## src/rtl/id_stage_pipe_if.sv

```systemverilog
// Fetch-side and EX-side handshake/bus bundle of the registered RV32I decode stage.
// Optional ID_ILLEGAL_TRAP_EN adds the registered illegal_o flag.
interface id_stage_pipe_if #(
   parameter int XLEN   = 32,
   parameter int REG_AW = 5,
   parameter int CSR_AW = 12
);
   logic              if_valid_i;
   logic              if_ready_o;
   logic [31:0]       inst_i;
   logic [XLEN-1:0]   inst_addr_i;
   logic              ex_valid_o;
   logic              ex_ready_i;
   logic [XLEN-1:0]   op1_o;
   logic [XLEN-1:0]   op2_o;
   logic [XLEN-1:0]   offset_o;
   logic [31:0]       inst_o;
   logic [XLEN-1:0]   inst_addr_o;
   logic              reg_wen_o;
   logic [REG_AW-1:0] reg_waddr_o;
   logic              csr_wen_o;
   logic [CSR_AW-1:0] csr_addr_o;
   logic              is_load_o;
`ifdef ID_ILLEGAL_TRAP_EN
   logic              illegal_o;
`endif

   // Decode stage view.
   modport slave (
      input  if_valid_i, inst_i, inst_addr_i, ex_ready_i,
      output if_ready_o, ex_valid_o, op1_o, op2_o, offset_o, inst_o, inst_addr_o,
             reg_wen_o, reg_waddr_o, csr_wen_o, csr_addr_o, is_load_o
`ifdef ID_ILLEGAL_TRAP_EN
      , illegal_o
`endif
   );

   // Fetch/EX environment view.
   modport master (
      output if_valid_i, inst_i, inst_addr_i, ex_ready_i,
      input  if_ready_o, ex_valid_o, op1_o, op2_o, offset_o, inst_o, inst_addr_o,
             reg_wen_o, reg_waddr_o, csr_wen_o, csr_addr_o, is_load_o
`ifdef ID_ILLEGAL_TRAP_EN
      , illegal_o
`endif
   );
endinterface

```

## src/rtl/id_stage_pipe.sv

```systemverilog
// Registered RV32I decode stage: valid/ready on both sides, ID/EX register, load-use stall, flush.
// Optional ID_ILLEGAL_TRAP_EN exports a registered illegal-instruction flag.
module id_stage_pipe #(
   parameter int XLEN   = 32,
   parameter int REG_AW = 5,
   parameter int CSR_AW = 12
) (
   input  logic              clk_i,
   input  logic              rst_i,
   input  logic              flush_i,
   id_stage_pipe_if.slave    bus,
   output logic [REG_AW-1:0] reg1_raddr_o,
   output logic [REG_AW-1:0] reg2_raddr_o,
   input  logic [XLEN-1:0]   reg1_rdata_i,
   input  logic [XLEN-1:0]   reg2_rdata_i
);
   typedef enum logic [6:0] {
      OP_LOAD   = 7'b0000011,
      OP_FENCE  = 7'b0001111,
      OP_IMM    = 7'b0010011,
      OP_AUIPC  = 7'b0010111,
      OP_STORE  = 7'b0100011,
      OP_R      = 7'b0110011,
      OP_LUI    = 7'b0110111,
      OP_BRANCH = 7'b1100011,
      OP_JALR   = 7'b1100111,
      OP_JAL    = 7'b1101111,
      OP_SYSTEM = 7'b1110011
   } opcode_e;

   typedef struct packed {
`ifdef ID_ILLEGAL_TRAP_EN
      logic              illegal;
`endif
      logic [XLEN-1:0]   op1;
      logic [XLEN-1:0]   op2;
      logic [XLEN-1:0]   offset;
      logic              reg_wen;
      logic [REG_AW-1:0] reg_waddr;
      logic              csr_wen;
      logic [CSR_AW-1:0] csr_addr;
      logic              is_load;
   } dec_t;

   logic [2:0]        w_f3;
   logic [6:0]        w_f7;
   logic [REG_AW-1:0] w_rs1, w_rs2, w_rd;
   logic [XLEN-1:0]   w_imm_i, w_imm_s, w_imm_b, w_imm_j, w_imm_u;
   logic              w_load_f3_ok, w_store_f3_ok;
   logic              w_rs1_use, w_rs2_use, w_illegal;
   logic              w_adv, w_hazard, w_xfer;
   dec_t              w_dec;

   logic              r_ex_valid;
   dec_t              r_dec;
   logic [31:0]       r_inst;
   logic [XLEN-1:0]   r_pc;

   assign w_f3    = bus.inst_i[14:12];
   assign w_f7    = bus.inst_i[31:25];
   assign w_rs1   = REG_AW'(bus.inst_i[19:15]);
   assign w_rs2   = REG_AW'(bus.inst_i[24:20]);
   assign w_rd    = REG_AW'(bus.inst_i[11:7]);
   assign w_imm_i = XLEN'($signed(bus.inst_i[31:20]));
   assign w_imm_s = XLEN'($signed({bus.inst_i[31:25], bus.inst_i[11:7]}));
   assign w_imm_b = XLEN'($signed({bus.inst_i[31], bus.inst_i[7], bus.inst_i[30:25],
                                   bus.inst_i[11:8], 1'b0}));
   assign w_imm_j = XLEN'($signed({bus.inst_i[31], bus.inst_i[19:12], bus.inst_i[20],
                                   bus.inst_i[30:21], 1'b0}));
   assign w_imm_u = XLEN'($signed({bus.inst_i[31:12], 12'b0}));

   // LD/LWU/SD only exist on the 64-bit datapath.
   assign w_load_f3_ok  = (w_f3 != 3'b111) &&
                          ((XLEN == 64) || (w_f3 != 3'b011 && w_f3 != 3'b110));
   assign w_store_f3_ok = !w_f3[2] && ((XLEN == 64) || (w_f3 != 3'b011));

   always_comb begin
      // NOTE: every combinational output is defaulted first so no decode path can infer a latch.
      w_dec     = '0;
      w_rs1_use = 1'b0;
      w_rs2_use = 1'b0;
      w_illegal = 1'b0;
      case (bus.inst_i[6:0])
         OP_R: begin
            w_dec.op1     = reg1_rdata_i;
            w_dec.op2     = reg2_rdata_i;
            w_dec.reg_wen = 1'b1;
            w_rs1_use     = 1'b1;
            w_rs2_use     = 1'b1;
            w_illegal     = (w_f7 != 7'h00) &&
                            !(w_f7 == 7'h20 && (w_f3 == 3'b000 || w_f3 == 3'b101));
         end
         OP_IMM, OP_LOAD: begin
            w_dec.op1     = reg1_rdata_i;
            w_dec.op2     = w_imm_i;
            w_dec.reg_wen = 1'b1;
            w_dec.is_load = (bus.inst_i[6:0] == OP_LOAD);
            w_rs1_use     = 1'b1;
            w_illegal     = (bus.inst_i[6:0] == OP_LOAD) && !w_load_f3_ok;
         end
         OP_STORE, OP_BRANCH: begin
            w_dec.op1    = reg1_rdata_i;
            w_dec.op2    = reg2_rdata_i;
            w_dec.offset = (bus.inst_i[6:0] == OP_STORE) ? w_imm_s : w_imm_b;
            w_rs1_use    = 1'b1;
            w_rs2_use    = 1'b1;
            w_illegal    = (bus.inst_i[6:0] == OP_STORE) ? !w_store_f3_ok
                                                         : (w_f3[2:1] == 2'b01);
         end
         OP_JAL: begin
            w_dec.op1     = bus.inst_addr_i;
            w_dec.op2     = XLEN'(4);
            w_dec.offset  = w_imm_j;
            w_dec.reg_wen = 1'b1;
         end
         OP_JALR: begin
            w_dec.op1     = reg1_rdata_i;
            w_dec.op2     = bus.inst_addr_i;
            w_dec.offset  = w_imm_i;
            w_dec.reg_wen = 1'b1;
            w_rs1_use     = 1'b1;
            w_illegal     = (w_f3 != 3'b000);
         end
         OP_LUI, OP_AUIPC: begin
            w_dec.op1     = w_imm_u;
            w_dec.op2     = (bus.inst_i[6:0] == OP_AUIPC) ? bus.inst_addr_i : '0;
            w_dec.reg_wen = 1'b1;
         end
         OP_FENCE: begin
         end
         OP_SYSTEM: begin
            if (w_f3[1:0] != 2'b00) begin
               // Set/clear with a zero source must not write the CSR.
               w_dec.op1      = w_f3[2] ? XLEN'(bus.inst_i[19:15]) : reg1_rdata_i;
               w_dec.reg_wen  = 1'b1;
               w_dec.csr_wen  = !(w_f3[1] && bus.inst_i[19:15] == 5'd0);
               w_dec.csr_addr = CSR_AW'(bus.inst_i[31:20]);
               w_rs1_use      = !w_f3[2];
            end else begin
               w_illegal = w_f3[2];
            end
         end
         default: w_illegal = 1'b1;
      endcase
      w_dec.reg_waddr = w_dec.reg_wen ? w_rd : '0;
      w_dec.reg_wen   = w_dec.reg_wen && (w_rd != '0);
      if (w_illegal) begin
         w_dec     = '0;
         w_rs1_use = 1'b0;
         w_rs2_use = 1'b0;
      end
`ifdef ID_ILLEGAL_TRAP_EN
      w_dec.illegal = w_illegal;
`endif
   end

   assign reg1_raddr_o = w_rs1_use ? w_rs1 : '0;
   assign reg2_raddr_o = w_rs2_use ? w_rs2 : '0;

   assign w_adv    = !r_ex_valid || bus.ex_ready_i;
   assign w_hazard = bus.if_valid_i && r_ex_valid && r_dec.is_load && (r_dec.reg_waddr != '0) &&
                     ((w_rs1_use && w_rs1 == r_dec.reg_waddr) ||
                      (w_rs2_use && w_rs2 == r_dec.reg_waddr));
   assign bus.if_ready_o = w_adv && !w_hazard && !flush_i;
   assign w_xfer         = bus.if_valid_i && bus.if_ready_o;

   // NOTE: pipeline state is written with non-blocking assignments so all registers update from pre-edge values.
   always_ff @(posedge clk_i) begin
      if (rst_i || flush_i) begin
         r_ex_valid <= 1'b0;
         r_dec      <= '0;
         r_inst     <= '0;
         r_pc       <= '0;
      end else if (w_adv) begin
         r_ex_valid <= w_xfer;
         r_dec      <= w_xfer ? w_dec          : '0;
         r_inst     <= w_xfer ? bus.inst_i      : '0;
         r_pc       <= w_xfer ? bus.inst_addr_i : '0;
      end
   end

   assign bus.ex_valid_o  = r_ex_valid;
   assign bus.op1_o       = r_dec.op1;
   assign bus.op2_o       = r_dec.op2;
   assign bus.offset_o    = r_dec.offset;
   assign bus.inst_o      = r_inst;
   assign bus.inst_addr_o = r_pc;
   assign bus.reg_wen_o   = r_dec.reg_wen;
   assign bus.reg_waddr_o = r_dec.reg_waddr;
   assign bus.csr_wen_o   = r_dec.csr_wen;
   assign bus.csr_addr_o  = r_dec.csr_addr;
   assign bus.is_load_o   = r_dec.is_load;
`ifdef ID_ILLEGAL_TRAP_EN
   assign bus.illegal_o   = r_dec.illegal;
`endif
endmodule

```

## src/flat_wrapper.sv

```systemverilog
// flat-port wrapper written by rule: the top's interface ports become plain ports
module id_stage_pipe_flat 
#(
   parameter int XLEN   = 32,
   parameter int REG_AW = 5,
   parameter int CSR_AW = 12
)
  (clk_i, rst_i, flush_i, reg1_raddr_o, reg2_raddr_o, reg1_rdata_i, reg2_rdata_i, bus_if_valid_i, bus_inst_i, bus_inst_addr_i, bus_ex_ready_i, bus_if_ready_o, bus_ex_valid_o, bus_op1_o, bus_op2_o, bus_offset_o, bus_inst_o, bus_inst_addr_o, bus_reg_wen_o, bus_reg_waddr_o, bus_csr_wen_o, bus_csr_addr_o, bus_is_load_o);
  id_stage_pipe_if #(.XLEN(XLEN), .REG_AW(REG_AW), .CSR_AW(CSR_AW)) bus_i ();
  input  logic clk_i;
  input  logic rst_i;
  input  logic flush_i;
  output logic [REG_AW-1:0] reg1_raddr_o;
  output logic [REG_AW-1:0] reg2_raddr_o;
  input  logic [XLEN-1:0] reg1_rdata_i;
  input  logic [XLEN-1:0] reg2_rdata_i;
  input wire logic [$bits(bus_i.if_valid_i)-1:0] bus_if_valid_i;
  input wire logic [$bits(bus_i.inst_i)-1:0] bus_inst_i;
  input wire logic [$bits(bus_i.inst_addr_i)-1:0] bus_inst_addr_i;
  input wire logic [$bits(bus_i.ex_ready_i)-1:0] bus_ex_ready_i;
  output wire logic [$bits(bus_i.if_ready_o)-1:0] bus_if_ready_o;
  output wire logic [$bits(bus_i.ex_valid_o)-1:0] bus_ex_valid_o;
  output wire logic [$bits(bus_i.op1_o)-1:0] bus_op1_o;
  output wire logic [$bits(bus_i.op2_o)-1:0] bus_op2_o;
  output wire logic [$bits(bus_i.offset_o)-1:0] bus_offset_o;
  output wire logic [$bits(bus_i.inst_o)-1:0] bus_inst_o;
  output wire logic [$bits(bus_i.inst_addr_o)-1:0] bus_inst_addr_o;
  output wire logic [$bits(bus_i.reg_wen_o)-1:0] bus_reg_wen_o;
  output wire logic [$bits(bus_i.reg_waddr_o)-1:0] bus_reg_waddr_o;
  output wire logic [$bits(bus_i.csr_wen_o)-1:0] bus_csr_wen_o;
  output wire logic [$bits(bus_i.csr_addr_o)-1:0] bus_csr_addr_o;
  output wire logic [$bits(bus_i.is_load_o)-1:0] bus_is_load_o;
  assign bus_i.if_valid_i = bus_if_valid_i;
  assign bus_i.inst_i = bus_inst_i;
  assign bus_i.inst_addr_i = bus_inst_addr_i;
  assign bus_i.ex_ready_i = bus_ex_ready_i;
  assign bus_if_ready_o = bus_i.if_ready_o;
  assign bus_ex_valid_o = bus_i.ex_valid_o;
  assign bus_op1_o = bus_i.op1_o;
  assign bus_op2_o = bus_i.op2_o;
  assign bus_offset_o = bus_i.offset_o;
  assign bus_inst_o = bus_i.inst_o;
  assign bus_inst_addr_o = bus_i.inst_addr_o;
  assign bus_reg_wen_o = bus_i.reg_wen_o;
  assign bus_reg_waddr_o = bus_i.reg_waddr_o;
  assign bus_csr_wen_o = bus_i.csr_wen_o;
  assign bus_csr_addr_o = bus_i.csr_addr_o;
  assign bus_is_load_o = bus_i.is_load_o;
  id_stage_pipe #(.XLEN(XLEN), .REG_AW(REG_AW), .CSR_AW(CSR_AW)) u_core (.clk_i(clk_i), .rst_i(rst_i), .flush_i(flush_i), .bus(bus_i), .reg1_raddr_o(reg1_raddr_o), .reg2_raddr_o(reg2_raddr_o), .reg1_rdata_i(reg1_rdata_i), .reg2_rdata_i(reg2_rdata_i));
endmodule
```

## config.mk

```make
export PLATFORM = ihp-sg13g2
export DESIGN_NAME = id_stage_pipe_flat
export DESIGN_NICKNAME = d
export VERILOG_FILES = /design/src/rtl/id_stage_pipe_if.sv /design/src/rtl/id_stage_pipe.sv /design/src/flat_wrapper.sv
export SDC_FILE = /design/constraint.sdc
export NUM_CORES = 1
export LEC_CHECK = 0
export BUFFER_PORTS_ARGS = -buffer_cell sg13g2_buf_1
export CAP_MARGIN = 0
export CORE_ASPECT_RATIO = 1.1
export CORE_MARGIN = 20
export CORE_UTILIZATION = 56
export CTS_CLUSTER_DIAMETER = 100
export DETAILED_ROUTE_END_ITERATION = 8
export PLACE_DENSITY = 0.89
export SYNTH_ARGS = -nofsm -noshare
export SYNTH_HDL_FRONTEND = slang
export SYNTH_SLANG_ARGS = --single-unit
export TNS_END_PERCENT = 100
```

## constraint.sdc

```tcl
create_clock -name clk_i -period 4.4 [get_ports clk_i]
set_input_delay 1.32 -clock clk_i [delete_from_list [all_inputs] [get_ports clk_i]]
set_output_delay 1.32 -clock clk_i [all_outputs]
set_load 0.02 [all_outputs]
```

## ihp-sg13g2_excerpts/config.mk

```make
# Excerpt of ihp-sg13g2/config.mk
# A value set with ?= is a default, which the design's own settings replace.
export DONT_USE_CELLS += \
sg13g2_lgcp_1 \
sg13g2_sighold \
sg13g2_slgcp_1 \
sg13g2_dfrbp_2
export IO_PLACER_V ?= Metal2
export IO_PLACER_H ?= Metal3
export CORE_MARGIN ?= 17.5
export PLACE_DENSITY ?= 0.65
export MIN_ROUTING_LAYER    ?= Metal2
export MAX_ROUTING_LAYER    ?= Metal5
```

## ihp-sg13g2_excerpts/tech.lef

```lef
# Excerpt of ihp-sg13g2/lef/sg13g2_tech.lef
LAYER Metal1
  TYPE ROUTING ;
  DIRECTION HORIZONTAL ;
  PITCH 0.42 ;
  WIDTH 0.16 ;
END Metal1
LAYER Metal2
  TYPE ROUTING ;
  DIRECTION VERTICAL ;
  PITCH 0.48 ;
  WIDTH 0.20 ;
END Metal2
LAYER Metal3
  TYPE ROUTING ;
  DIRECTION HORIZONTAL ;
  PITCH 0.42 ;
  WIDTH 0.20 ;
END Metal3
LAYER Metal4
  TYPE ROUTING ;
  DIRECTION VERTICAL ;
  PITCH 0.48 ;
  WIDTH 0.20 ;
END Metal4
LAYER Metal5
  TYPE ROUTING ;
  DIRECTION HORIZONTAL ;
  PITCH 0.42 ;
  WIDTH 0.20 ;
END Metal5
# Excerpt of ihp-sg13g2/lef/sg13g2_stdcell.lef
SITE CoreSite
  CLASS CORE ;
  SIZE 0.48 BY 3.78 ;
END CoreSite
```

## ihp-sg13g2_excerpts/setRC.tcl

```tcl
# Excerpt of ihp-sg13g2/setRC.tcl
# Resistance in kohm and capacitance in pF, per um of wire. Final timing uses extracted values instead.
set_layer_rc -layer Metal2 -resistance 2.53519E-03 -capacitance 1.69121E-04
set_layer_rc -layer Metal3 -resistance 1.54329E-03 -capacitance 1.82832E-04
set_layer_rc -layer Metal4 -resistance 6.31424E-04 -capacitance 1.66454E-04
set_layer_rc -layer Metal5 -resistance 6.84051E-04 -capacitance 8.57431E-05
set_wire_rc -signal -resistance 2.07259E-03 -capacitance 1.73072E-04
set_wire_rc -clock -resistance 2.48603E-03 -capacitance 1.44812E-04
```

## ihp-sg13g2_excerpts/cells.lib

```liberty
/* Excerpt of the cell library that the flow read, with its values unchanged. It holds, for a
   selection of cell families, the type with the most total area after synthesis (run 1). It also
   covers part of the worst setup path after layout (run 1). Delay tables are given for some arcs of
   that path, cut to the rows and columns near its slews and loads. Of an arc's conditions, only
   those that set its delay on the path are kept. Other cells, attributes and tables are omitted. */
/* ihp-sg13g2/lib/sg13g2_stdcell_typ_1p20V_25C.lib */
library (sg13g2_stdcell_typ_1p20V_25C) {
  delay_model : table_lookup;
  capacitive_load_unit (1,pf);
  leakage_power_unit : "1pW";
  time_unit : "1ns";
  voltage_unit : "1V";
  input_threshold_pct_fall : 50;
  input_threshold_pct_rise : 50;
  nom_temperature : 25;
  nom_voltage : 1.2;
  output_threshold_pct_fall : 50;
  output_threshold_pct_rise : 50;
  slew_lower_threshold_pct_fall : 20;
  slew_lower_threshold_pct_rise : 20;
  slew_upper_threshold_pct_fall : 80;
  slew_upper_threshold_pct_rise : 80;
  operating_conditions (sg13g2_stdcell_typ_1p20V_25C) {
    process : 1;
    temperature : 25;
    voltage : 1.2;
  }
  lu_table_template (TIMING_DELAY_7x7ds1) {
    variable_1 : input_net_transition;
    variable_2 : total_output_net_capacitance;
  }
  cell (sg13g2_a21o_1) {
    area : 12.7008;
    pin (X) {
      direction : "output";
      function : "((A1*A2)+B1)";
      timing () {
        related_pin : "B1";
        timing_sense : positive_unate;
        timing_type : combinational;
        when : "(A1 * !A2)";
        cell_rise (TIMING_DELAY_7x7ds1) {
          index_1 ("0.0186, 0.0966");
          index_2 ("0.039, 0.0648, 0.108");
          values ( \
            "0.162454, 0.234033, 0.353477", \
            "0.198204, 0.269648, 0.389098" \
          );
        }
      }
    }
    pin (A1) {
      direction : "input";
      capacitance : 0.00271758;
    }
    pin (A2) {
      direction : "input";
      capacitance : 0.00280734;
    }
    pin (B1) {
      direction : "input";
      capacitance : 0.00263163;
    }
  }
  cell (sg13g2_and2_1) {
    area : 9.072;
    pin (X) {
      direction : "output";
      function : "(A*B)";
      timing () {
        related_pin : "B";
        timing_sense : positive_unate;
        timing_type : combinational;
        cell_rise (TIMING_DELAY_7x7ds1) {
          index_1 ("0.0966, 0.174, 0.3294");
          index_2 ("0.001, 0.0234, 0.039");
          values ( \
            "0.101782, 0.171414, 0.21506", \
            "0.12286, 0.19369, 0.237393", \
            "0.153264, 0.226618, 0.270243" \
          );
        }
      }
    }
    pin (A) {
      direction : "input";
      capacitance : 0.00254256;
    }
    pin (B) {
      direction : "input";
      capacitance : 0.00253612;
    }
  }
  cell (sg13g2_buf_1) {
    area : 7.2576;
    pin (X) {
      direction : "output";
      function : "A";
      timing () {
        related_pin : "A";
        timing_sense : positive_unate;
        timing_type : combinational;
        cell_rise (TIMING_DELAY_7x7ds1) {
          index_1 ("0.0186, 0.0966");
          index_2 ("0.001, 0.0234, 0.039");
          values ( \
            "0.0497009, 0.115315, 0.158891", \
            "0.0829743, 0.149228, 0.192875" \
          );
        }
      }
    }
    pin (A) {
      direction : "input";
      capacitance : 0.00226339;
    }
  }
  cell (sg13g2_dfrbpq_1) {
    area : 48.9888;
    cell_leakage_power : 510.516;
    pin (Q) {
      direction : "output";
      function : "IQ";
    }
    pin (CLK) {
      direction : "input";
      capacitance : 0.00276968;
    }
    pin (D) {
      direction : "input";
      capacitance : 0.00141962;
    }
    pin (RESET_B) {
      direction : "input";
      capacitance : 0.00508666;
    }
    ff (IQ,IQN) {
      clear : "RESET_B'";
      clocked_on : "CLK";
      next_state : "D";
    }
  }
  cell (sg13g2_nand2_1) {
    area : 7.2576;
    cell_leakage_power : 81.2456;
    pin (Y) {
      direction : "output";
      function : "!(A*B)";
    }
    pin (A) {
      direction : "input";
      capacitance : 0.00288593;
    }
    pin (B) {
      direction : "input";
      capacitance : 0.00297812;
    }
  }
  cell (sg13g2_o21ai_1) {
    area : 9.072;
    cell_leakage_power : 126.64;
    pin (Y) {
      direction : "output";
      function : "!((A1+A2)*B1)";
    }
    pin (A1) {
      direction : "input";
      capacitance : 0.00337155;
    }
    pin (A2) {
      direction : "input";
      capacitance : 0.0033406;
    }
    pin (B1) {
      direction : "input";
      capacitance : 0.00320963;
    }
  }
  cell (sg13g2_or2_1) {
    area : 9.072;
    pin (X) {
      direction : "output";
      function : "(A+B)";
      timing () {
        related_pin : "B";
        timing_sense : positive_unate;
        timing_type : combinational;
        cell_rise (TIMING_DELAY_7x7ds1) {
          index_1 ("0.0966, 0.174, 0.3294");
          index_2 ("0.001, 0.0234");
          values ( \
            "0.0863646, 0.152687", \
            "0.107793, 0.174958", \
            "0.137422, 0.208057" \
          );
        }
      }
    }
    pin (A) {
      direction : "input";
      capacitance : 0.00246875;
    }
    pin (B) {
      direction : "input";
      capacitance : 0.00229712;
    }
  }
}
```

Cells and area after synthesis (run 1), for the excerpt's cell types.
Cells by type: dfrbpq_1 (count 170, area 8328.1 µm²); o21ai_1 (count 176, area 1596.7 µm²); nand2_1 (count 189, area 1371.7 µm²); and2_1 (count 49, area 444.5 µm²); buf_1 (count 52, area 377.4 µm²); or2_1 (count 3, area 27.2 µm²); a21o_1 (count 2, area 25.4 µm²); other types (29) (count 275, area 3274.3 µm²); all cells (count 916, area 15445.3 µm²).

Slew, load and delay along the final worst setup path (run 1). With extracted wires. A load is pins plus wire; the timer also models wire resistance, so a delay can differ from the table's value at that load.

Path type: input-to-output. Arrival at the input port: 1.3200 ns.

Arc by arc: buf_1 (pins A -> X, edge in and out rise -> rise, wire delay to the input 0.0001 ns, slew at the input 0.0001 ns, load 0.0088 pF, arc delay 0.0647 ns); buf_1 (pins A -> X, edge in and out rise -> rise, wire delay to the input 0.0001 ns, slew at the input 0.0440 ns, load 0.0380 pF, arc delay 0.1667 ns); or2_1 (pins B -> X, edge in and out rise -> rise, wire delay to the input 0.0002 ns, slew at the input 0.1599 ns, load 0.0044 pF, arc delay 0.1141 ns); and4_1 (pins D -> X, edge in and out rise -> rise, wire delay to the input 0.0000 ns, slew at the input 0.0328 ns, load 0.0326 pF, arc delay 0.2540 ns); and2_1 (pins B -> X, edge in and out rise -> rise, wire delay to the input 0.0005 ns, slew at the input 0.1487 ns, load 0.0034 pF, arc delay 0.1234 ns); a21o_1 (pins B1 -> X, edge in and out rise -> rise, wire delay to the input 0.0000 ns, slew at the input 0.0303 ns, load 0.0509 pF, arc delay 0.2002 ns); and2_1 (pins B -> X, edge in and out rise -> rise, wire delay to the input 0.0007 ns, slew at the input 0.2131 ns, load 0.0260 pF, arc delay 0.2088 ns); and2_1 (pins B -> X, edge in and out rise -> rise, wire delay to the input 0.0007 ns, slew at the input 0.1145 ns, load 0.0035 pF, arc delay 0.1144 ns); buf_1 (pins A -> X, edge in and out rise -> rise, wire delay to the input 0.0000 ns, slew at the input 0.0336 ns, load 0.0260 pF, arc delay 0.1288 ns).

Arrival time: 2.6978 ns. Data required time: 3.0800 ns. Path slack: 0.3822 ns.

==> key figures, run 1 <==
Place
  – Buffers on Ports: roughly 320
  – Hpwl dp: about 37,000 um
  – Routability cong.: just over 0.6

Global route
  – Metal4 Track Usage GR: 0.0120
  – Largest net degree at the start of global routing: 17
  – Metal3 Use GR: 0.209
  – All-Layer GR Usage: 0.141
  – First-pass GRT wire length: 66,000 um
  – Grt ovf: 0
  – GRT Max-Usage Layer: Metal2
  – Metal2 Usage GRT: 0.364
  – Number of global-route vias before repair: between 8k and 9k
  – Initial antenna violation count: 0

Clocking
  – Num CTS Buffers: between 40 and 50
  – CTS resizes: 0
  – CTS Sinks: between 150 and 200
  – CTS tree: done
  – H-tree Lvls: 5
  – Clk buf depth: 3
  – Worst-path clk slew: roughly 0.03 ns
  – CTS root buf: buf_8
  – Worst skew pair latency: around 0.37 ns
  – Hold buffer count at CTS: 0
  – Post-CTS Setup Bufs: 0

Die
  – Initial Util: 0.575
  – Core Area: about 27,000 um2
  – Die Span Y: 214 um
  – Tapcells: 0
  – Total die area: about 42,000 um2
  – Row count: 45
  – I/O Pins: between 300 and 400
  – Die Width: between 150 and 200 um

Logic synthesis
  – Ys flop type: dfrbpq_1
  – Yosys warns: 1
  – Count of different cell masters after synthesis: 36
  – Share of the synthesized area in the top cell type: 0.539
  – Most common library cells after synthesis: 189 x nand2_1, 176 x o21ai_1, 170 x dfrbpq_1
  – Largest family of logic cells by synthesized area: compound AO/OA/AOI/OAI gates
  – Post-Syn Area: around 15,000 um2
  – Synth area leaders: dfrbpq_1 54%, o21ai_1 10%, nand2_1 8.9%
  – Xor-xnor portion of the synthesized cell area: 0.0103
  – Synth Register Bits: 170
  – Mean area per synthesized cell: between 15 and 20 um2
  – Complex-gate fraction of the synthesized area: 0.179
  – Cell count after synthesis: about 900
  – Count leader, synth: nand2_1
  – Mux cell area share after synthesis: 0.00117
  – Post-synthesis simple-gate area fraction: 0.167
  – Seq/Total Area, Yosys: 0.539
  – Post-synth top area cell: dfrbpq_1

Setup path
  – Req. time, crit path: just over 3 ns
  – Worst Reg-to-Reg Cells: 10
  – Setup CP Type: input pin to output port
  – R2R Path End: u_core.bus.op1_o[0]$_SDFFE_PP0P_
  – Worst Path Arrival: between 2 and 3 ns
  – CP Capture Type: output port
  – Critical Path Sink: reg1_raddr_o[2]
  – Startpoint Class: input pin
  – Max Fanout on Critical Path: 8
  – Crit path from: bus_inst_i[12]
  – Reg2reg setup slack: ~2.4 ns
  – Reg-to-reg startpoint: u_core.bus.reg_waddr_o[0]$_SDFFE_PP0P_

Timing
  – Part of the cycle the worst path needs: 0.913
  – RSZ-0062 raised after global routing: no
  – Fin. max-slew vios: 0
  – Relative slew slack: 0.783
  – Setup Skew: between 0.006 and 0.007 ns
  – Endpoints failing setup: 0
  – Max-fanout violation count: 1
  – F_max: around 0.25 GHz
  – Setup TNS: 0 ns
  – Hold slack: 0.279 ns
  – Minimum clock period after layout: around 4.0 ns
  – Fin. Hold Viols: 0
  – Worst-margin pin slew: about 0.54 ns

Layout
  – Finished Core Util: 0.744
  – FILL cells: approximately 1.2k
  – Number of diodes: 0
  – Final net count: 1,592
  – Sequential cell area: about 8300 um2
  – Area grow syn2layout: 29.3%
  – Layout cell share with drive strength beyond 1: 0.0389
  – Multi-input gate area: between 5000 and 6000 um2

Power and ir drop
  – PwrDens: between 150 and 200 nW/um2
  – Worst vdd ir: between 0.009 and 0.01 V
  – Leak Pwr: 548 nW

Detailed routing
  – Vias/cell: 5.86
  – Router iterations before antenna repair: 5
  – WL/cell: ~31 um
  – Via count: roughly 8.6k
  – 1st-iter DRT viols: approximately 640
  – # DRC: 0
  – Routed Antenna Nets: 0
  – Drt total wl: about 45,000 um

Status
  – Outcome: finished with violations
  – Violated checks: max-fanout violations

Min path
  – HP Class: flop to flop
  – Hold Path Depth: 2

Flow run
  – Max-cap violations: 0
-- power by group --
group	total (mW)	switching, mW	internal, mW
logic	0.156	0.110	0.0455
clock network	1.60	0.512	1.08
registers	2.12	0.00555	2.11
total	3.87	0.628	3.24
-- critical path, stage by stage --
cell and delay, ns:
buf_1 0.06, buf_1 0.17, or2_1 0.11, and4_1 0.25, and2_1 0.12, a21o_1 0.20, and2_1 0.21, and2_1 0.11
buf_1 0.13
-- flip-flops by register name (all words and copies together) (netlist names), 5 cells and up --
name	cells
u_core.bus.inst_addr_o	32
u_core.bus.inst_o	32
u_core.bus.op1_o	32
u_core.bus.op2_o	32
u_core.bus.offset_o	21
u_core.bus.csr_addr_o	12
u_core.bus.reg_waddr_o	5
-- placed cells by master, fill, tap and decap left out, types with 3 or more instances in the layout --
master / n
nor4_1: 3
a21oi_1: 17
nand3_1: 9
nand2_1: 189
and3_1: 3
nand4_1: 5
dfrbpq_1: 170
buf_8: 33
or2_1: 3
inv_1: 70
tiehi: 170
buf_1: 413
a221oi_1: 53
nor3_1: 10
nand3b_1: 5
buf_16: 16
nor2b_1: 5
a22oi_1: 19
and4_1: 3
xor2_1: 9
and2_1: 49
o21ai_1: 176
nor2_1: 14
nand2b_1: 8
-- final cells by class --
cell class | count | share of cell area
Sequential cell | 170 | 0.417
Multi-Input combinational cell | 594 | 0.276
Timing Repair Buffer | 414 | 0.150
Clock buffer | 49 | 0.0753
Tie cell | 170 | 0.0618
Inverter | 60 | 0.0163
Clock inverter | 10 | 0.00272
-- cells by family (layout without fill, tap and decap cells) --
group           count (synthesis)  after routing
mux                             1              1
flops                         170            170
compound gates                268            268
other cells                     1            170
xor+xnor                       11             11
simple gates                  314            314
buf+inv                       151            533
-- how the worst min path moves through the flow --
stage / start / endpoint / slack [ns]
floorplan: u_core.bus.offset_o[1]$_SDFFE_PP0P_ / u_core.bus.offset_o[1]$_SDFFE_PP0P_ / 0.32
global placement: u_core.bus.op1_o[28]$_SDFFE_PP0P_ / u_core.bus.op1_o[28]$_SDFFE_PP0P_ / 0.27
detailed placement: u_core.bus.offset_o[8]$_SDFFE_PP0P_ / u_core.bus.offset_o[8]$_SDFFE_PP0P_ / 0.27
CTS: u_core.bus.offset_o[8]$_SDFFE_PP0P_ / u_core.bus.offset_o[8]$_SDFFE_PP0P_ / 0.28
global route: u_core.bus.op1_o[29]$_SDFFE_PP0P_ / u_core.bus.op1_o[29]$_SDFFE_PP0P_ / 0.30
finish: u_core.bus.inst_o[7]$_SDFFE_PP0P_ / u_core.bus.inst_o[7]$_SDFFE_PP0P_ / 0.28
-- stage by stage --
step / cell area, um2 / cells / power (mW) / worst slack (ns)
2_1_floorplan: 16700 / 1085 / 2.22 / 0.770
3_3_place_gp: 18400 / 1408 / 2.28 / 0.479
3_5_place_dp: 18400 / 1408 / 2.29 / 0.408
4_1_cts: 20000 / 1467 / 3.87 / 0.406
5_1_grt: 20000 / 1467 / 3.96 / 0.280
6_report: 20000 / 1467 / 3.87 / 0.382
-- routing by layer --
layer / vias up / wire length [um]
Metal1: 4175 / -
Metal2: 3962 / 22300
Metal3: 461 / 19500
Metal4: 4 / 3670
Metal5: - / 19
(Power assumes the default switching activity.)
==> inputs of run 2 (changes only) <==
Settings changed: CORE_UTILIZATION 56 to 47, PLACE_DENSITY 0.89 to 0.79.
Clock period 4.4 ns to 3.2 ns, I/O delays scaled along.
==> run 2 against run 1 <==
The run still ends with max-fanout violations unresolved. Non-clock buffer count grew 32. Register-to-register slack lost 1.1 ns. Sequential cell count stayed put. Clock power grew 38%. Utilization decreased by 11 points. Global-route usage is 1.7 points lower. Die area grew 15%. Count of clock-buffer cells in the layout is the same. Sequential power grew 37%. Hold slack barely moved. Setup slack worse by 0.31 ns. Design area increased by 1.4%.
==> key figures, run 2 (synthesis gave the netlist of run 1 again) <==
Status
  – Outcome: finished with violations (unchanged)
  – Violated checks: max-fanout violations (unchanged)

Clocking
  – CTS Sinks: 170 (unchanged)
  – CTS root buf: buf_8 (unchanged)
  – Worst skew pair latency: 0.37 ns (about the same)
  – Worst-path clk slew: 0.03 ns (about the same)
  – Clk buf depth: 3 (unchanged)
  – Post-CTS Setup Bufs: 0 (unchanged)
  – Hold buffer count at CTS: 0 (unchanged)
  – CTS tree: done (unchanged)
  – H-tree Lvls: 5 (unchanged)
  – Num CTS Buffers: 49 (unchanged)

Layout
  – Number of diodes: 0 (unchanged)
  – FILL cells: 1,680 (was 1,205)
  – Most common cell after layout, fill and taps aside: buf_1 (unchanged)
  – Area grow syn2layout: 31.2% (was 29.3%)
  – Final net count: 1,624 (was 1,592)
  – Most frequent cells in the layout: 434 x buf_1, 189 x nand2_1, 176 x o21ai_1 (was 413 x buf_1, 189 x nand2_1, 176 x o21ai_1)
  – Finished Core Util: 0.635 (was 0.744)
  – Layout cell share with drive strength beyond 1: 0.0474 (was 0.0389)

Global route
  – First-pass GRT wire length: 66,800 um (was 66,000 um)
  – Initial antenna violation count: 0 (unchanged)
  – Grt ovf: 0 (unchanged)
  – All-Layer GR Usage: 0.125 (was 0.141)
  – Number of global-route vias before repair: 8,532 (was 8,402)
  – Largest net degree at the start of global routing: 17 (unchanged)

Setup path
  – Crit path from: bus_inst_i[2] (was bus_inst_i[12])
  – CP peak stage delay: 0.29 ns (was 0.25 ns)
  – Worst Reg-to-Reg Cells: 10 (unchanged)
  – Reg2reg setup slack: 1.28 ns (was 2.39 ns)
  – Worst Path Arrival: 2.17 ns (was 2.70 ns)
  – R2R Path End: u_core.bus.inst_o[18]$_SDFFE_PP0P_ (was u_core.bus.op1_o[0]$_SDFFE_PP0P_)
  – CP Capture Type: output port (unchanged)
  – Slowest stage cell, crit path: and4_1 (unchanged)
  – Setup CP Type: input pin to output port (unchanged)
  – Reg-to-reg startpoint: u_core.bus.reg_waddr_o[1]$_SDFFE_PP0P_ (was u_core.bus.reg_waddr_o[0]$_SDFFE_PP0P_)
  – CP dominant cell by count: buf_1
  – Max Fanout on Critical Path: 7 (was 8)
  – Req. time, crit path: 2.24 ns (was 3.08 ns)
  – Critical Path Sink: bus_if_ready_o (was reg1_raddr_o[2])
  – Critical-path cell list: buf_1, nor2_2, and4_1, a22oi_1, o21ai_1, and3_1, nor3_1, buf_1 (was buf_1, buf_1, or2_1, and4_1, and2_1, a21o_1, and2_1, and2_1, buf_1)
  – Startpoint Class: input pin (unchanged)

Timing
  – RSZ-0062 raised after global routing: no (unchanged)
  – Worst-margin pin slew: 0.575 ns (was 0.545 ns)
  – Fin. Hold Viols: 0 (unchanged)
  – Setup TNS: 0 ns (unchanged)
  – Relative slew slack: 0.771 (was 0.783)
  – Max-fanout violation count: 1 (unchanged)
  – F_max: 0.320 GHz
  – Post-route setup slack: 0.0723 ns (was 0.382 ns)
  – Minimum clock period after layout: 3.13 ns
  – Setup Skew: 0.00763 ns (was 0.00675 ns)
  – Fin. max-slew vios: 0 (unchanged)
  – Part of the cycle the worst path needs: 0.977
  – Endpoints failing setup: 0 (unchanged)
  – Hold slack: 0.279 ns (about the same)

Power and ir drop
  – Worst vdd ir: 0.00402 V (was 0.00990 V)
  – Gate power share: 0.042 (was 0.040)
  – Clock share of power: 0.412 (was 0.413)
  – Pwr Total: 5.34 mW (was 3.87 mW)
  – PwrDens: 263 nW/um2 (was 194 nW/um2)
  – NetSw: 872 uW (was 628 uW)
  – Flop pwr share: 0.546 (was 0.547)
  – Pint: 4.46 mW (was 3.24 mW)
  – Leak Pwr: 829 nW (was 548 nW)
  – Switching portion of total power: 0.163 (was 0.162)

Die
  – Initial Util: 0.484 (was 0.575)
  – I/O Pins: 325 (unchanged)
  – Total die area: 49,000 um2 (was 42,500 um2)
  – Tapcells: 0 (unchanged)
  – Row count: 49 (was 45)
  – Die Width: 213 um (was 198 um)
  – Core Area: 31,900 um2 (was 26,900 um2)
  – Die Span Y: 230 um (was 214 um)

Flow run
  – Max-cap violations: 0 (unchanged)

Place
  – DP Worst Slack: 0.0477 ns (was 0.408 ns)
  – Routability cong.: 0.596 (was 0.614)
  – Hpwl dp: 38,400 um (was 36,900 um)
  – Buffers on Ports: 324 (unchanged)

Detailed routing
  – Router iterations before antenna repair: 4 (was 5)
  – Via count: 8,554 (was 8,602)
  – Drt total wl: 46,600 um (was 45,400 um)
  – WL/cell: 31.1 um (was 31.0 um)
  – Routed Antenna Nets: 0 (unchanged)
  – Vias/cell: 5.71 (was 5.86)
  – # DRC: 0 (unchanged)
  – 1st-iter DRT viols: 659 (was 642)

Min path
  – HP Class: flop to flop (unchanged)
  – Hold Path Depth: 2 (unchanged)
-- run 2: cell types whose count changed in the layout (fill, tap and decap cells not counted), sizes merged --
cell,delta
buf,+32
-- run 2: cell type report --
type,count,area [um2],share of cell area
Clock buffer,49,1500,0.0742
Multi-Input combinational cell,594,5540,0.273
Tie cell,170,1230,0.0609
Inverter,60,327,0.0161
Sequential cell,170,8330,0.411
Clock inverter,10,54.4,0.00269
Timing Repair Buffer,446,3280,0.162
-- run 2: worst max-delay path: cells and delay by family --
| family | cells | cell delay, ns |
|---|---|---|
| buf+inv | 2 | 0.26 |
| simple gates | 4 | 0.66 |
| compound gates | 2 | 0.28 |
-- run 2: power by group through the flow --
stage               Sequential (mW)  Clock, mW  Combinational [mW]
floorplan                      2.95          0               0.106
global placement               2.94          0               0.215
detailed placement             2.94          0               0.218
CTS                            2.91       2.21               0.219
global route                   2.91       2.31               0.248
finish                         2.91       2.20               0.224
-- run 2: stage by stage --
stage                     cell area [um2]  cells
final                               20300   1499
after global placement              18700   1440
after global routing                20300   1499
after CTS                           20300   1499
after floorplan                     16700   1085
after detailed placement            18700   1440
-- run 2: how the worst min path moves through the flow --
stage / from / to
2_1_floorplan: u_core.bus.offset_o[1]$_SDFFE_PP0P_ / u_core.bus.offset_o[1]$_SDFFE_PP0P_
3_3_place_gp: u_core.bus.inst_addr_o[25]$_SDFFE_PP0P_ / u_core.bus.inst_addr_o[25]$_SDFFE_PP0P_
3_5_place_dp: u_core.bus.inst_o[7]$_SDFFE_PP0P_ / u_core.bus.inst_o[7]$_SDFFE_PP0P_
4_1_cts: u_core.bus.inst_o[7]$_SDFFE_PP0P_ / u_core.bus.inst_o[7]$_SDFFE_PP0P_
5_1_grt: u_core.bus.inst_o[7]$_SDFFE_PP0P_ / u_core.bus.inst_o[7]$_SDFFE_PP0P_
6_report: u_core.bus.inst_o[7]$_SDFFE_PP0P_ / u_core.bus.inst_o[7]$_SDFFE_PP0P_
-- run 2: routing by layer --
layer | vias up | routed length, um | part of all wire | track usage
Metal1 | 4250 | - | - | -
Metal2 | 3981 | 23200 | 0.50 | 0.313
Metal3 | 317 | 20900 | 0.45 | 0.196
Metal4 | 6 | 2410 | 0.052 | 0.00489
Metal5 | - | 65 | 0.0014 | 0
-- run 2: timing repair --
action,in CTS,in global routing
resized for setup,0,3
hold endpoints to repair,0,0
endpoints found under the setup margin,0,6
==> inputs of run 3 (changes only) <==
Settings changed: CORE_UTILIZATION 47 to 56, CTS_BUF_LIST set to sg13g2_buf_2 sg13g2_buf_4 sg13g2_buf_8, PLACE_DENSITY 0.79 to 0.89.
Clock period 3.2 ns to 4 ns, I/O delays scaled along.
==> run 3 against run 2 <==
The flow still finishes with violations (max-fanout violations). Setup slack improved by 0.22 ns. Power is 26% lower. Non-clock buffer count shrank 20. Critical path depth is the same. Die area fell by 13%. Sequential cell count is the same. Highest routed layer unchanged.
==> key figures, run 3 (synthesis gave the netlist of run 1 again) <==
Place
  – Routability cong.: 0.608 (was 0.596)
  – Inst Count DP: 1,420 (was 1,440)
  – DP Worst Slack: 0.254 ns (was 0.0477 ns)
  – Hpwl dp: 37,700 um (was 38,400 um)
  – Buffers on Ports: 324 (unchanged)
  – Placed cell area: 18,500 um2 (was 18,700 um2)

Power and ir drop
  – Pwr Total: 3.93 mW (was 5.34 mW)
  – Leak Pwr: 551 nW (was 829 nW)
  – Worst vdd ir: 0.00202 V (was 0.00402 V)
  – PwrDens: 199 nW/um2 (was 263 nW/um2)

Timing
  – Minimum clock period after layout: around 3.7 ns
  – Hold slack: 0.280 ns (was 0.279 ns)
  – Post-route setup slack: 0.295 ns (was 0.0723 ns)
  – Endpoints failing setup: 0 (unchanged)
  – Max-fanout violation count: 1 (unchanged)
  – Setup Skew: 0.00810 ns (was 0.00763 ns)
  – Worst-margin pin slew: 0.887 ns (was 0.575 ns)
  – Part of the cycle the worst path needs: 0.926
  – RSZ-0062 raised after global routing: no (unchanged)
  – Fin. Hold Viols: 0 (unchanged)
  – Relative slew slack: 0.646 (was 0.771)
  – Fin. max-slew vios: 0 (unchanged)
  – F_max: approximately 0.27 GHz
  – Setup TNS: 0 ns (unchanged)

Layout
  – Layout cell share with drive strength beyond 1: 0.0412 (was 0.0474)
  – Most common cell after layout, fill and taps aside: buf_1 (unchanged)
  – Post-route cell area: 19,700 um2 (was 20,300 um2)
  – Fin cells: 1,479 (was 1,499)
  – Final net count: 1,604 (was 1,624)
  – Finished Core Util: 0.734 (was 0.635)
  – Most frequent cells in the layout: 421 x buf_1, 189 x nand2_1, 176 x o21ai_1 (was 434 x buf_1, 189 x nand2_1, 176 x o21ai_1)
  – Number of diodes: 0 (unchanged)
  – Area grow syn2layout: 27.7% (was 31.2%)

Detailed routing
  – Routed Antenna Nets: 0 (unchanged)
  – Vias/cell: 5.87 (was 5.71)
  – 1st-iter DRT viols: 531 (was 659)
  – Routed wire length on Metal3: 19,800 um (was 20,900 um)
  – Via count: 8,678 (was 8,554)
  – Metal2 Wirelength: 22,800 um (was 23,200 um)
  – DR WL Metal4: 3000 um (was 2410 um)
  – Drt total wl: 45,700 um (was 46,600 um)
  – WL/cell: 30.9 um (was 31.1 um)
  – # DRC: 0 (unchanged)
  – Router iterations before antenna repair: 4 (unchanged)

Global route
  – Largest net degree at the start of global routing: 17 (unchanged)
  – Number of global-route vias before repair: 8,490 (was 8,532)
  – Grt ovf: 0 (unchanged)
  – First-pass GRT wire length: 66,300 um (was 66,800 um)
  – Initial antenna violation count: 0 (unchanged)
  – All-Layer GR Usage: 0.141 (was 0.125)

Setup path
  – Req. time, crit path: 2.80 ns (was 2.24 ns)
  – Setup CP Type: input pin to output port (unchanged)
  – Worst Reg-to-Reg Cells: 7 (was 10)
  – Max Fanout on Critical Path: 5 (was 7)
  – R2R Path End: u_core.bus.inst_addr_o[15]$_SDFFE_PP0P_ (was u_core.bus.inst_o[18]$_SDFFE_PP0P_)
  – Startpoint Class: input pin (unchanged)
  – Reg-to-reg startpoint: u_core.bus.ex_valid_o$_SDFFE_PP0P_ (was u_core.bus.reg_waddr_o[1]$_SDFFE_PP0P_)
  – Reg2reg setup slack: 1.98 ns (was 1.28 ns)
  – Worst Path Arrival: 2.51 ns (was 2.17 ns)
  – CP Capture Type: output port (unchanged)

Clocking
  – Worst-path clk slew: 0.03 ns (about the same)
  – CTS Sinks: 170 (unchanged)
  – CTS resizes: 0 (unchanged)
  – H-tree Lvls: 5 (unchanged)
  – Num CTS Buffers: 49 (unchanged)
  – CTS tree: done (unchanged)
  – CTS root buf: buf_8 (unchanged)
  – Post-CTS Setup Bufs: 0 (unchanged)
  – Clk buf depth: 3 (unchanged)
  – Worst skew pair latency: 0.31 ns (was 0.37 ns)
  – Hold buffer count at CTS: 0 (unchanged)

Die
  – Initial Util: 0.575 (was 0.484)
  – Row count: 45 (was 49)
  – Die Width: 198 um (was 213 um)
  – I/O Pins: 325 (unchanged)
  – Tapcells: 0 (unchanged)
  – Total die area: 42,500 um2 (was 49,000 um2)
  – Die Span Y: 214 um (was 230 um)
  – Core Area: 26,900 um2 (was 31,900 um2)

Min path
  – HP Class: flop to flop (unchanged)
  – Hold wc startpoint: u_core.bus.csr_addr_o[1]$_SDFFE_PP0P_ (was u_core.bus.inst_o[7]$_SDFFE_PP0P_)
  – Hold Path Depth: 2 (unchanged)
  – Worst Hold Path EP: u_core.bus.csr_addr_o[1]$_SDFFE_PP0P_ (was u_core.bus.inst_o[7]$_SDFFE_PP0P_)

Status
  – Outcome: finished with violations (unchanged)
  – Violated checks: max-fanout violations (unchanged)

Flow run
  – Max-cap violations: 0 (unchanged)
[run 3: cell count changes in the layout (fill, tap and decap cells not counted), sizes merged]
cell / before / now
buf: 495 / 475
[run 3: critical path, stage by stage]
cell     delay [ns]
buf_1          0.12
or4_1          0.22
nor3_1         0.15
a21oi_1        0.16
nor4_2         0.22
and2_1         0.19
and2_1         0.11
buf_1          0.13
[run 3: report_power, final]
part | total [mW] | switching (mW) | internal [mW]
registers | 2.33 | 0.00605 | 2.32
clock network | 1.42 | 0.518 | 0.904
logic | 0.173 | 0.122 | 0.0512
total | 3.93 | 0.646 | 3.28
[run 3: worst max-delay path by stage]
stage / startpoint / slack (ns) / to / depth (start not counted)
finish: bus_inst_i[31] / 0.29 / reg1_raddr_o[3] / 8
global route: bus_inst_i[31] / 0.14 / reg1_raddr_o[0] / 8
CTS: bus_inst_i[31] / 0.24 / reg1_raddr_o[3] / 8
detailed placement: bus_inst_i[31] / 0.25 / reg1_raddr_o[1] / 8
global placement: bus_inst_i[31] / 0.26 / reg1_raddr_o[4] / 8
floorplan: bus_inst_i[4] / 0.61 / reg1_raddr_o[0] / 10
[run 3: metal layers]
metal   up-vias  global-route usage  share of wire
Metal5        -                   0        0.00048
Metal4        2             0.00349          0.066
Metal3      437               0.213           0.43
Metal2     4044               0.367           0.50
Metal1     4195                   -              -
[run 3: layout make-up]
cell class                 count  area [um2]
fill                        1241        7130
inverter                      60         327
multi-input combinational    594        5520
tie                          170        1230
timing repair buffer         426        3110
clock inverter                10        54.4
clock buffer                  49        1160
sequential                   170        8330
